==> config.mk <==
export PLATFORM = asap7
export DESIGN_NAME = pri_arb_n
export DESIGN_NICKNAME = d
export VERILOG_FILES = /design/src/rtl/pri_arb_n.sv
export SDC_FILE = /design/constraint.sdc
export NUM_CORES = 1
export LEC_CHECK = 0
export BUFFER_PORTS_ARGS = -buffer_cell BUFx4_ASAP7_75t_R
export CORE_UTILIZATION = 60
export CORNER = BC
export CTS_BUF_LIST = BUFx8_ASAP7_75t_R
export DETAILED_ROUTE_END_ITERATION = 7
export GPL_TIMING_DRIVEN = 0
export HOLD_SLACK_MARGIN = 15.0
export PLACE_DENSITY_LB_ADDON = 0.15
export SYNTH_ARGS = -nofsm -noshare
export SYNTH_HDL_FRONTEND = slang
export SYNTH_SLANG_ARGS = --single-unit
==> constraint.sdc <==
# times in ps, capacitances in fF
create_clock -name clk -period 430 [get_ports clk]
set_clock_uncertainty 20 [all_clocks]
set_input_delay 107.5 -clock clk [delete_from_list [all_inputs] [get_ports clk]]
set_output_delay 107.5 -clock clk [all_outputs]
set_load 1 [all_outputs]
==> src/rtl/pri_arb_n.sv <==
// pri_arb_n: registered N-input priority arbiter; sticky pending bits, one grant at a time on valid/ready.
// Define PRI_RR_EN for round-robin priority; otherwise the highest pending index always wins.
module pri_arb_n #(
  parameter  int N  = 8,
  parameter  int CW = 8,
  localparam int IW = $clog2(N)
) (
  input  logic          clk,
  input  logic          rst_n,
  input  logic [N-1:0]  req,
  output logic [IW-1:0] out_idx,
  output logic          out_valid,
  input  logic          out_ready,
  output logic [N-1:0]  pending,
  output logic [CW-1:0] merge_cnt
);

  typedef enum logic {IDLE = 1'b0, HOLD = 1'b1} state_t;

  state_t        state_reg, state_next;
  logic [N-1:0]  pending_reg, pending_next;
  logic [IW-1:0] idx_reg, idx_next;
  logic [CW-1:0] cnt_reg, cnt_next;

  logic          accept;
  logic [N-1:0]  clr;
  logic [N-1:0]  sel_vec;
  logic          sel_any;
  logic [IW-1:0] sel_idx;
  logic          merge_hit;

  assign accept = (state_reg == HOLD) && out_ready;

  // One-hot clear of the index being handed to the consumer this edge.
  genvar gi;
  generate
    for (gi = 0; gi < N; gi++) begin : g_clr
      assign clr[gi] = accept && (idx_reg == IW'(gi));
    end
  endgenerate

  // Only registered pending is selectable; a fresh req waits one edge.
  assign sel_vec      = pending_reg & ~clr;
  assign sel_any      = |sel_vec;
  assign pending_next = sel_vec | req;
  assign merge_hit    = |(req & sel_vec);

  always_comb begin
    cnt_next = cnt_reg;
    if (merge_hit && (cnt_reg != {CW{1'b1}})) begin
      cnt_next = cnt_reg + CW'(1);
    end
  end

`ifdef PRI_RR_EN
  logic [IW-1:0] ptr_reg;
  logic [IW-1:0] cand;

  // Search descends from ptr-1, wrapping; the nearest candidate is visited last so it wins.
  always_comb begin
    sel_idx = '0;
    cand    = '0;
    for (int k = N; k >= 1; k--) begin
      cand = IW'((int'(ptr_reg) + N - k) % N);
      if (sel_vec[cand]) begin
        sel_idx = cand;
      end
    end
  end

  always_ff @(posedge clk or negedge rst_n) begin
    if (!rst_n) begin
      ptr_reg <= '0;
    end else if (accept) begin
      ptr_reg <= idx_reg;
    end
  end
`else
  // Ascending scan, so the highest set index is the last one written.
  always_comb begin
    sel_idx = '0;
    for (int i = 0; i < N; i++) begin
      if (sel_vec[i]) begin
        sel_idx = IW'(i);
      end
    end
  end
`endif

  always_comb begin
    state_next = state_reg;
    idx_next   = idx_reg;
    case (state_reg)
      IDLE: begin
        if (sel_any) begin
          state_next = HOLD;
          idx_next   = sel_idx;
        end
      end
      HOLD: begin
        if (accept) begin
          if (sel_any) begin
            idx_next = sel_idx;
          end else begin
            state_next = IDLE;
          end
        end
      end
      default: begin
        state_next = IDLE;
      end
    endcase
  end

  always_ff @(posedge clk or negedge rst_n) begin
    if (!rst_n) begin
      state_reg   <= IDLE;
      pending_reg <= '0;
      idx_reg     <= '0;
      cnt_reg     <= '0;
    end else begin
      state_reg   <= state_next;
      pending_reg <= pending_next;
      idx_reg     <= idx_next;
      cnt_reg     <= cnt_next;
    end
  end

  assign out_valid = (state_reg == HOLD);
  assign out_idx   = idx_reg;
  assign pending   = pending_reg;
  assign merge_cnt = cnt_reg;

endmodule

Yosys cells after proc, flatten, opt, wreduce, memory -nomap -nowiden
Index checks and enable logic that the tools add are counted.

storage, ports and cells
  register bits = 20
  latch bits = 0
  memory bits (writable) = 0
  memory bits (read-only) = 0
  input bits = 11
  output and inout port bits = 20
  logic and storage cells = 45
  memories kept = 0

operators by class
  add/subtract/negate cells = 1
  multiply operators = 0
  divide/modulo/power cells = 0
  magnitude comparators = 0
  equality and inequality tests = 9
  shift operators = 0
  multiplexer cells = 13
  bitwise logic cells = 5
  reduce and logical (&&, ||, !) cells = 13

operator list
  kind                                                                   number
  3-bit two-way mux                                                      6
  8-bit AND                                                              2
  8-bit OR reduction                                                     2
  3-bit equality test, second input constant                             4
  1-bit logical AND                                                      10
  8-bit by 1-bit adder with 8-bit output, second input constant          1
  8-bit != test, second input constant                                   1
  8-bit NOT                                                              1
  8-bit bitwise OR                                                       1
  3-bit by 2-bit equality test with 1-bit output, second input constant  2
  3-bit one-hot mux with 2 select lines                                  1
  2-bit two-way mux                                                      2
  3-bit by 1-bit equality test with 1-bit output, second input constant  1
  3-bit zero test                                                        1
  1-bit two-way mux                                                      3
  2-bit by 1-bit != test with 1-bit output, second input constant        1
  1-bit one-hot mux with 2 select lines                                  1
  1-bit NOT                                                              1

Longest topological paths before layout
Gate-level depths: netlist (run 1).

  depth in word-level cells = 14
  gate-level depth with buffers = 8
  mapped depth without buffers = 6

Worst setup path before layout (run 1)
No wires, ideal clock.

  path type = input-to-reg
  from = in out_ready
  to = reg idx_reg[0] (netlist: out_idx[0])
  setup time = 15.2 ps
  arrival time = 250.3 ps
  data required time = 394.8 ps
  slack = 144.5 ps
  cell stages on the path = 6
  buffers on the path = 0
  cells stage by stage = INVx1 -> OR5x1 -> AND2x2 -> OR5x1 -> OA211x2 -> AOI22x1

between the ends
  cells in the longest elaborated chain, start to end = 14
  elaborated cells on any way between the ends = 23
  classes of those cells = eq/ne (1); mux (10); bitwise (2); reduce/logical (10)

RTL lines
  what                                   RTL line  text
  start, declared                        13        input logic out_ready,
  1-bit logical AND *                    32        assign accept = (state_reg == HOLD) && out_ready;
  1-bit logical AND                      38        assign clr[gi] = accept && (idx_reg == IW'(gi));
  8-bit NOT                              43        assign sel_vec = pending_reg & ~clr;
  8-bit AND                              43
  1-bit two-way mux                      83        if (sel_vec[i]) begin
  2-bit two-way mux (2 in series)        83
  3-bit two-way mux (4 in series)        83
  3-bit two-way mux                      95, 102
  3-bit two-way mux                      101       if (accept) begin
  3-bit one-hot mux with 2 select lines  93        case (state_reg)
  end signal, assigned                   124       idx_reg <= idx_next;
  end, declared                          22        logic [IW-1:0] idx_reg, idx_next;

Every way passes the cells marked *; elsewhere a longest branch is shown, timed or not. The select of a mux whose other input is x is not followed.
A chain may end at the register's enable or synchronous reset.

Final worst setup path (run 1)
  from = in out_ready
  to = reg cnt_reg[0] (netlist: merge_cnt[0])

between the ends
  cells in the longest elaborated chain, start to end = 7
  elaborated cells on any way between the ends = 14
  classes of those cells = bitwise (3); reduce/logical (11)

RTL lines
  what                  RTL line  text
  1-bit logical AND *   32
  1-bit logical AND     38
  8-bit NOT *           43
  8-bit AND *           43
  8-bit AND *           46        assign merge_hit = |(req & sel_vec);
  8-bit OR reduction *  46
  1-bit logical AND *   50        if (merge_hit && (cnt_reg != {CW{1'b1}})) begin
  end signal, assigned  125       cnt_reg <= cnt_next;
  end, declared         23        logic [CW-1:0] cnt_reg, cnt_next;

Every way passes the cells marked *; elsewhere a longest branch is shown, timed or not.

==> summary.md, run 1 <==
| Metric | Value |
|---|---|
| Setup tns final | `0 ps` |
| First-pass GRT wire length | `530 um` |
| Crit-path cells | `BUFx4, INVx1, OR5x1, AO32x1, OR4x1, BUFx6f, AND2x4, XNOR2x1` |
| Grt M3 use | `0.157` |
| First-pass DRT Iterations | `2` |
| # IOs | `31` |
| Cell Rows | `19` |
| Final ANT Viol Nets | `0` |
| Synthesis warning total | `1` |
| Leakage Power | `14.2 nW` |
| Worst Path Max Fanout | `8` |
| Vias in the first global route | `1209` |
| Final setup fails | `0` |
| Worst Tran Pin Value | `40.0 ps` |
| Cell Area, Synth | `17.1 um^2` |
| Max-Cap Viols | `0` |
| CTS tree | `built` |
| VDD IR max | `0.00737 V` |
| Hold Vio Cnt, Final | `0` |
| Unrepaired setup endpoints after global routing | `no` |
| Setup crit start | `out_ready` |
| Syn Area/Cell | `0.142 um^2` |
| Fin crit share | `0.657` |
| Status | `finished, final reports clean` |
| Clock root buffer | `BUFx8` |
| Routability cong. | `0.527` |
| Flops & latches, synth | `20` |
| H-tree levels | `1` |
| Die Area | `53.9 um^2` |
| Via density | `6.00` |
| Worst Setup Path Type | `input pin to register` |
| First DRT Iteration DRCs | `55` |
| Worst R2R Start | `out_idx[2]$_DFFE_PN0P_` |
| Synth area leaders | `DFFASRHQNx1 44%, INVx1 5.4%, AOI21x1 4.1%, OR2x2 4.1%, AO21x1 3.6%` |
| Critical Path Sink | `merge_cnt[0]$_DFFE_PN0P_` |
| Placed inst area | `22.1 um^2` |
| DRC viols | `0` |
| Leading area contributor after synthesis | `DFFASRHQNx1` |
| Initial core utilization | `0.631` |
| Final net count | `186` |
| Max-slew headroom | `0.875` |
| GRT Resource Usage Total | `0.0782` |
| Setup bufs post-CTS | `0` |
| Max clock buf depth | `2` |
| HP Class | `register to register` |
| GRT busiest layer | `M2` |
| Skew-Pair Late Insertion Delay | `34 ps` |
| Gr ovfl total | `0` |
| WL per Instance | `1.46 um` |
| DIE HEIGHT | `7.34 um` |
| Clock sink count | `20` |
| CP max stage delay | `43 ps` |
| Synth cell types | `31` |
| Fin crit period | `283 ps` |
| DP HPWL | `248 um` |
| Final wirelength | `310 um` |
| Critical Path Sink Type | `register` |
| Core region area | `27.1 um^2` |
| Critical path required time | `430 ps` |
| Reg2Reg Setup Slack | `181 ps` |
| CTS Hold Bufs | `0` |
| Delay-heaviest family, CP | `simple AND/OR/NAND/NOR gates` |
| Buffers and inverters on the worst path | `3` |
| Via count | `1273` |
| Total CTS buffers | `3` |
| Cell Pwr Density | `11700 nW/um^2` |
| Register area share after synthesis | `0.443` |
| Fin worst setup slack | `147 ps` |
| Antenna cells | `0` |
| Die width | `7.34 um` |
| Post-Syn Instances | `121` |
| GR Layer Usage M4 | `0.0290` |
| Largest net degree at the start of global routing | `21` |
| Final Slew Violations | `0` |
| Post-CTS sizing | `0` |
| Port bufs | `30` |
| Share of cells above drive strength 1 | `0.345` |
| Reg2reg end | `out_idx[0]$_DFFE_PN0P_` |
| Placement Setup Slack | `114 ps` |
| Worst-path clk slew | `12 ps` |
| Post-route cell area | `22.7 um^2` |
| R2R cell count | `6` |
| Slowest CP cell | `OR5x1` |
| M2 usage | `0.168` |
| Share of the synthesized area in the top cell type | `0.443` |
| WP depth | `8` |
| Worst EP arrival | `282 ps` |
| Design Power | `265 uW` |
| Fmax | `3540 MHz` |
| Area delta synth->final | `32.7%` |
| Crit start category | `input pin` |
-- where the power goes --
| group | switching (mW) | total, mW | internal [mW] |
|---|---|---|---|
| Combinational | 0.0486 | 0.107 | 0.0583 |
| Sequential | 0.0151 | 0.101 | 0.0864 |
| Clock | 0.0240 | 0.0569 | 0.0329 |
| Total | 0.0877 | 0.265 | 0.178 |
-- Yosys cell counts --
master,n
NAND2x1,7
TIEHIx1,1
AO22x1,2
AO32x1,2
INVx1,21
OA31x2,2
OAI21x1,4
BUFx3,1
AOI22x1,1
OA211x2,1
INVx5,1
AND3x1,2
INVx2,1
AOI21x1,6
OR5x1,4
OA21x2,2
OAI22x1,2
AND3x2,1
DFFASRHQNx1,20
OR4x1,3
NAND3x1,1
AND2x2,5
OR2x2,8
AND2x4,1
OR3x1,1
XNOR2x1,3
BUFx6f,2
AND4x2,1
AND4x1,3
AO21x1,7
NOR2x1,5
-- per-stage QoR --
| step | std cells | utilization | hold WS, ps |
|---|---|---|---|
| after floorplan | 140 | - | 20.1 |
| after global placement | 208 | 0.815 | 21.9 |
| after detailed placement | 208 | 0.815 | 22.1 |
| after CTS | 212 | 0.837 | 22.4 |
| after global routing | 212 | 0.837 | 24.2 |
| final | 212 | 0.837 | 21.9 |
-- final cells by class --
cell class                 instances  area, um^2
clock buffer                       3       0.525
sequential                        20        7.58
tie                               20       0.875
inverter                          23        1.08
multi-input combinational         74        8.05
clock inverter                     1      0.0729
tap                               38        1.11
fill                             126        4.42
buffer                             3       0.379
timing repair buffer              30        3.06
-- how the worst min path moves through the flow --
stage                                   startpoint                       end  slack [ps]  cells past startpoint
after global routing      merge_cnt[3]$_DFFE_PN0P_  merge_cnt[3]$_DFFE_PN0P_          24                      1
after global placement    merge_cnt[7]$_DFFE_PN0P_  merge_cnt[7]$_DFFE_PN0P_          22                      1
after detailed placement  merge_cnt[3]$_DFFE_PN0P_  merge_cnt[3]$_DFFE_PN0P_          22                      1
final                     merge_cnt[3]$_DFFE_PN0P_  merge_cnt[3]$_DFFE_PN0P_          22                      1
after floorplan           merge_cnt[7]$_DFFE_PN0P_  merge_cnt[7]$_DFFE_PN0P_          20                      1
after CTS                 merge_cnt[3]$_DFFE_PN0P_  merge_cnt[3]$_DFFE_PN0P_          22                      1
-- cell usage in the layout (no fill, tap or decap), types with 2 or more instances in the layout --
| cell type | Yosys | routed |
|---|---|---|
| AO32x1 | 2 | 2 |
| NAND2x1 | 7 | 7 |
| XNOR2x1 | 3 | 3 |
| NOR2x1 | 5 | 5 |
| AO21x1 | 7 | 7 |
| AND3x1 | 2 | 2 |
| AO22x1 | 2 | 2 |
| OA31x2 | 2 | 2 |
| BUFx8 | 0 | 3 |
| TIEHIx1 | 1 | 20 |
| OAI21x1 | 4 | 4 |
| OAI22x1 | 2 | 2 |
| DFFASRHQNx1 | 20 | 20 |
| OA21x2 | 2 | 2 |
| OR2x2 | 8 | 8 |
| BUFx4 | 0 | 30 |
| AND4x1 | 3 | 3 |
| INVx1 | 21 | 21 |
| AND2x2 | 5 | 5 |
| AOI21x1 | 6 | 6 |
| OR5x1 | 4 | 4 |
| BUFx6f | 2 | 2 |
| OR4x1 | 3 | 3 |
-- cell families (layout without fill, tap and decap cells) --
kind of cell	Yosys count	after routing	share of synthesized area
and+or+nand+nor	42	42	0.237
AOI/OAI and AO/OA	29	29	0.203
buffers and inverters	26	60	0.0851
DFF	20	20	0.443
xor gates and xnor gates	3	3	0.0306
other	1	20	0.00255
-- per-layer routing --
layer	wire length, um	share of wire	up-vias
M3	158	0.51	85
M1	-	-	490
M4	37	0.12	20
M7	0	0	-
M5	11	0.035	0
M2	102	0.33	678
M6	0	0	0
Power figures use the tool's default switching activity.
==> run 2, diff against run 1 <==
Settings changed: CORE_UTILIZATION 60 to 50.
Clock period 430 ps to 245 ps, I/O delays scaled along.
==> run 2 against run 1 <==
Against the previous run: cell area is 2.7% higher; hold slack better by 0.45 ps; via count is 4.6% higher; clock-buffer cell count stayed put; largest power group unchanged.
==> summary.md, run 2 (synthesized netlist as in run 1, its figures left out) <==
| Metric | Value |
|---|---|
| Status | `finished, final reports clean` |
| Comb pwr share | `0.406` |
| DR WL M3 | `165 um` |
| First DRT Iteration DRCs | `37` |
| Clock sink count | `20` |
| Most frequent cells in the layout | `30 x BUFx4, 21 x INVx1, 20 x DFFASRHQNx1, 20 x TIEHIx1, 8 x OR2x2` |
| Worst Setup Path Type | `register to register` |
| CTS tree | `built` |
| Fmax | `4110 MHz` |
| Antenna cells | `0` |
| Switching power | `155 uW` |
| WL per Instance | `1.51 um` |
| Max-slew headroom | `0.871` |
| Skew-Pair Late Insertion Delay | `34 ps` |
| Clock root buffer | `BUFx8` |
| Gr ovfl total | `0` |
| Area delta synth->final | `36.3%` |
| Fin crit period | `243 ps` |
| Via density | `6.05` |
| Most common cell after layout, fill and taps aside | `BUFx4` |
| # IOs | `31` |
| Int Power | `313 uW` |
| Crit start category | `register` |
| Final wirelength | `332 um` |
| Placed inst area | `22.2 um^2` |
| Worst R2R Start | `out_idx[0]$_DFFE_PN0P_` |
| Worst Path Max Fanout | `7` |
| Top routing layer in use | `M5` |
| Reg2Reg Setup Slack | `2 ps` |
| H-tree levels | `1` |
| Register share of total power | `0.380` |
| Max clock buf depth | `2` |
| DRC viols | `0` |
| HP Class | `input pin to asynchronous set/reset pin` |
| Die width | `7.85 um` |
| Hold Vio Cnt, Final | `0` |
| R2R cell count | `7` |
| DP HPWL | `264 um` |
| Critical path required time | `246 ps` |
| First-pass GRT wire length | `560 um` |
| Fin crit share | `0.993` |
| Core Util, Final | `0.713` |
| Critical Path Sink Type | `register` |
| Setup tns final | `0 ps` |
| First-pass DRT Iterations | `3` |
| Worst hold slack | `22.3 ps` |
| Reg2reg end | `out_idx[0]$_DFFE_PN0P_` |
| Initial core utilization | `0.523` |
| M4 WL post-DR | `32 um` |
| Core region area | `32.8 um^2` |
| Setup crit start | `out_idx[0]$_DFFE_PN0P_` |
| Cell Pwr Density | `20100 nW/um^2` |
| GRT Resource Usage Total | `0.0716` |
| Layout fillers | `182` |
| Port bufs | `30` |
| Worst Tran Pin Value | `41.2 ps` |
| Via count | `1331` |
| Sw frac | `0.331` |
| Die Area | `61.7 um^2` |
| DRT M2 WL | `113 um` |
| Post-route cell area | `23.3 um^2` |
| Max-Cap Viols | `0` |
| Leakage Power | `14.8 nW` |
| Clk pwr share | `0.214` |
| Cell Rows | `21` |
| Share of cells above drive strength 1 | `0.376` |
| Final net count | `190` |
| Worst EP arrival | `245 ps` |
| Total CTS buffers | `3` |
| Final ANT Viol Nets | `0` |
| Largest net degree at the start of global routing | `21` |
| DIE HEIGHT | `7.85 um` |
| Routability cong. | `0.501` |
| Design Power | `468 uW` |
| Worst-path clk slew | `12 ps` |
| Final Slew Violations | `0` |
| Final setup fails | `0` |
| Vias in the first global route | `1306` |
| VDD IR max | `0.0107 V` |
-- run 2: power by group through the flow --
stage	Sequential (mW)	Clock, mW	Combinational, mW
after floorplan	0.178	0	0.127
after global placement	0.180	0	0.185
after detailed placement	0.181	0	0.188
after CTS	0.178	0.102	0.189
after global routing	0.180	0.106	0.199
final	0.178	0.100	0.190
-- run 2: cell type report --
cell class                      count  area, um^2  share of cell area
Buffer                              3       0.379              0.0162
Clock buffer                        3       0.525              0.0225
Clock inverter                      1      0.0729             0.00312
Inverter                           23        1.08              0.0462
Multi-Input combinational cell     74        8.21               0.352
Sequential cell                    20        7.58               0.325
Tap cell                           42        1.22              0.0525
Tie cell                           20       0.875              0.0375
Timing Repair Buffer               34        3.40               0.146
-- run 2: how the worst max path moves through the flow --
stage,endpoint,slack (ps),cells past startpoint
final,out_idx[0]$_DFFE_PN0P_,2,7
after global routing,out_idx[0]$_DFFE_PN0P_,-1,6
after CTS,out_idx[0]$_DFFE_PN0P_,2,6
after detailed placement,out_idx[0]$_DFFE_PN0P_,-27,7
after global placement,out_idx[0]$_DFFE_PN0P_,-25,7
after floorplan,out_idx[0]$_DFFE_PN0P_,6,6
-- run 2: per-stage QoR --
step | std cells | setup slack (ps)
after CTS | 218 | 1.81
after detailed placement | 212 | -26.6
after floorplan | 140 | 5.74
final | 220 | 1.71
after global placement | 212 | -24.7
after global routing | 220 | -1.14
-- run 2: routing by layer --
metal,up-vias,track usage
M1,498,-
M2,721,0.154
M3,90,0.143
M4,22,0.0236
M5,0,0.0331
M6,0,0
M7,-,0
-- run 2: what timing repair did --
action | CTS | global route
resized for setup | 0 | 3
setup buffers | 1 | 2
endpoints found under the hold margin | 20 | 0
setup endpoints to repair | 1 | 5
hold buffers | 1 | 0
pin swaps | 0 | 3
-- run 2: worst max-delay path, stage by stage (launching register included) --
cell	delay (ps)
DFFASRHQNx1	42
BUFx6f	18
INVx5	6
OR5x1	38
AND2x2	20
OR5x1	38
OA211x2	34
AOI22x1	10
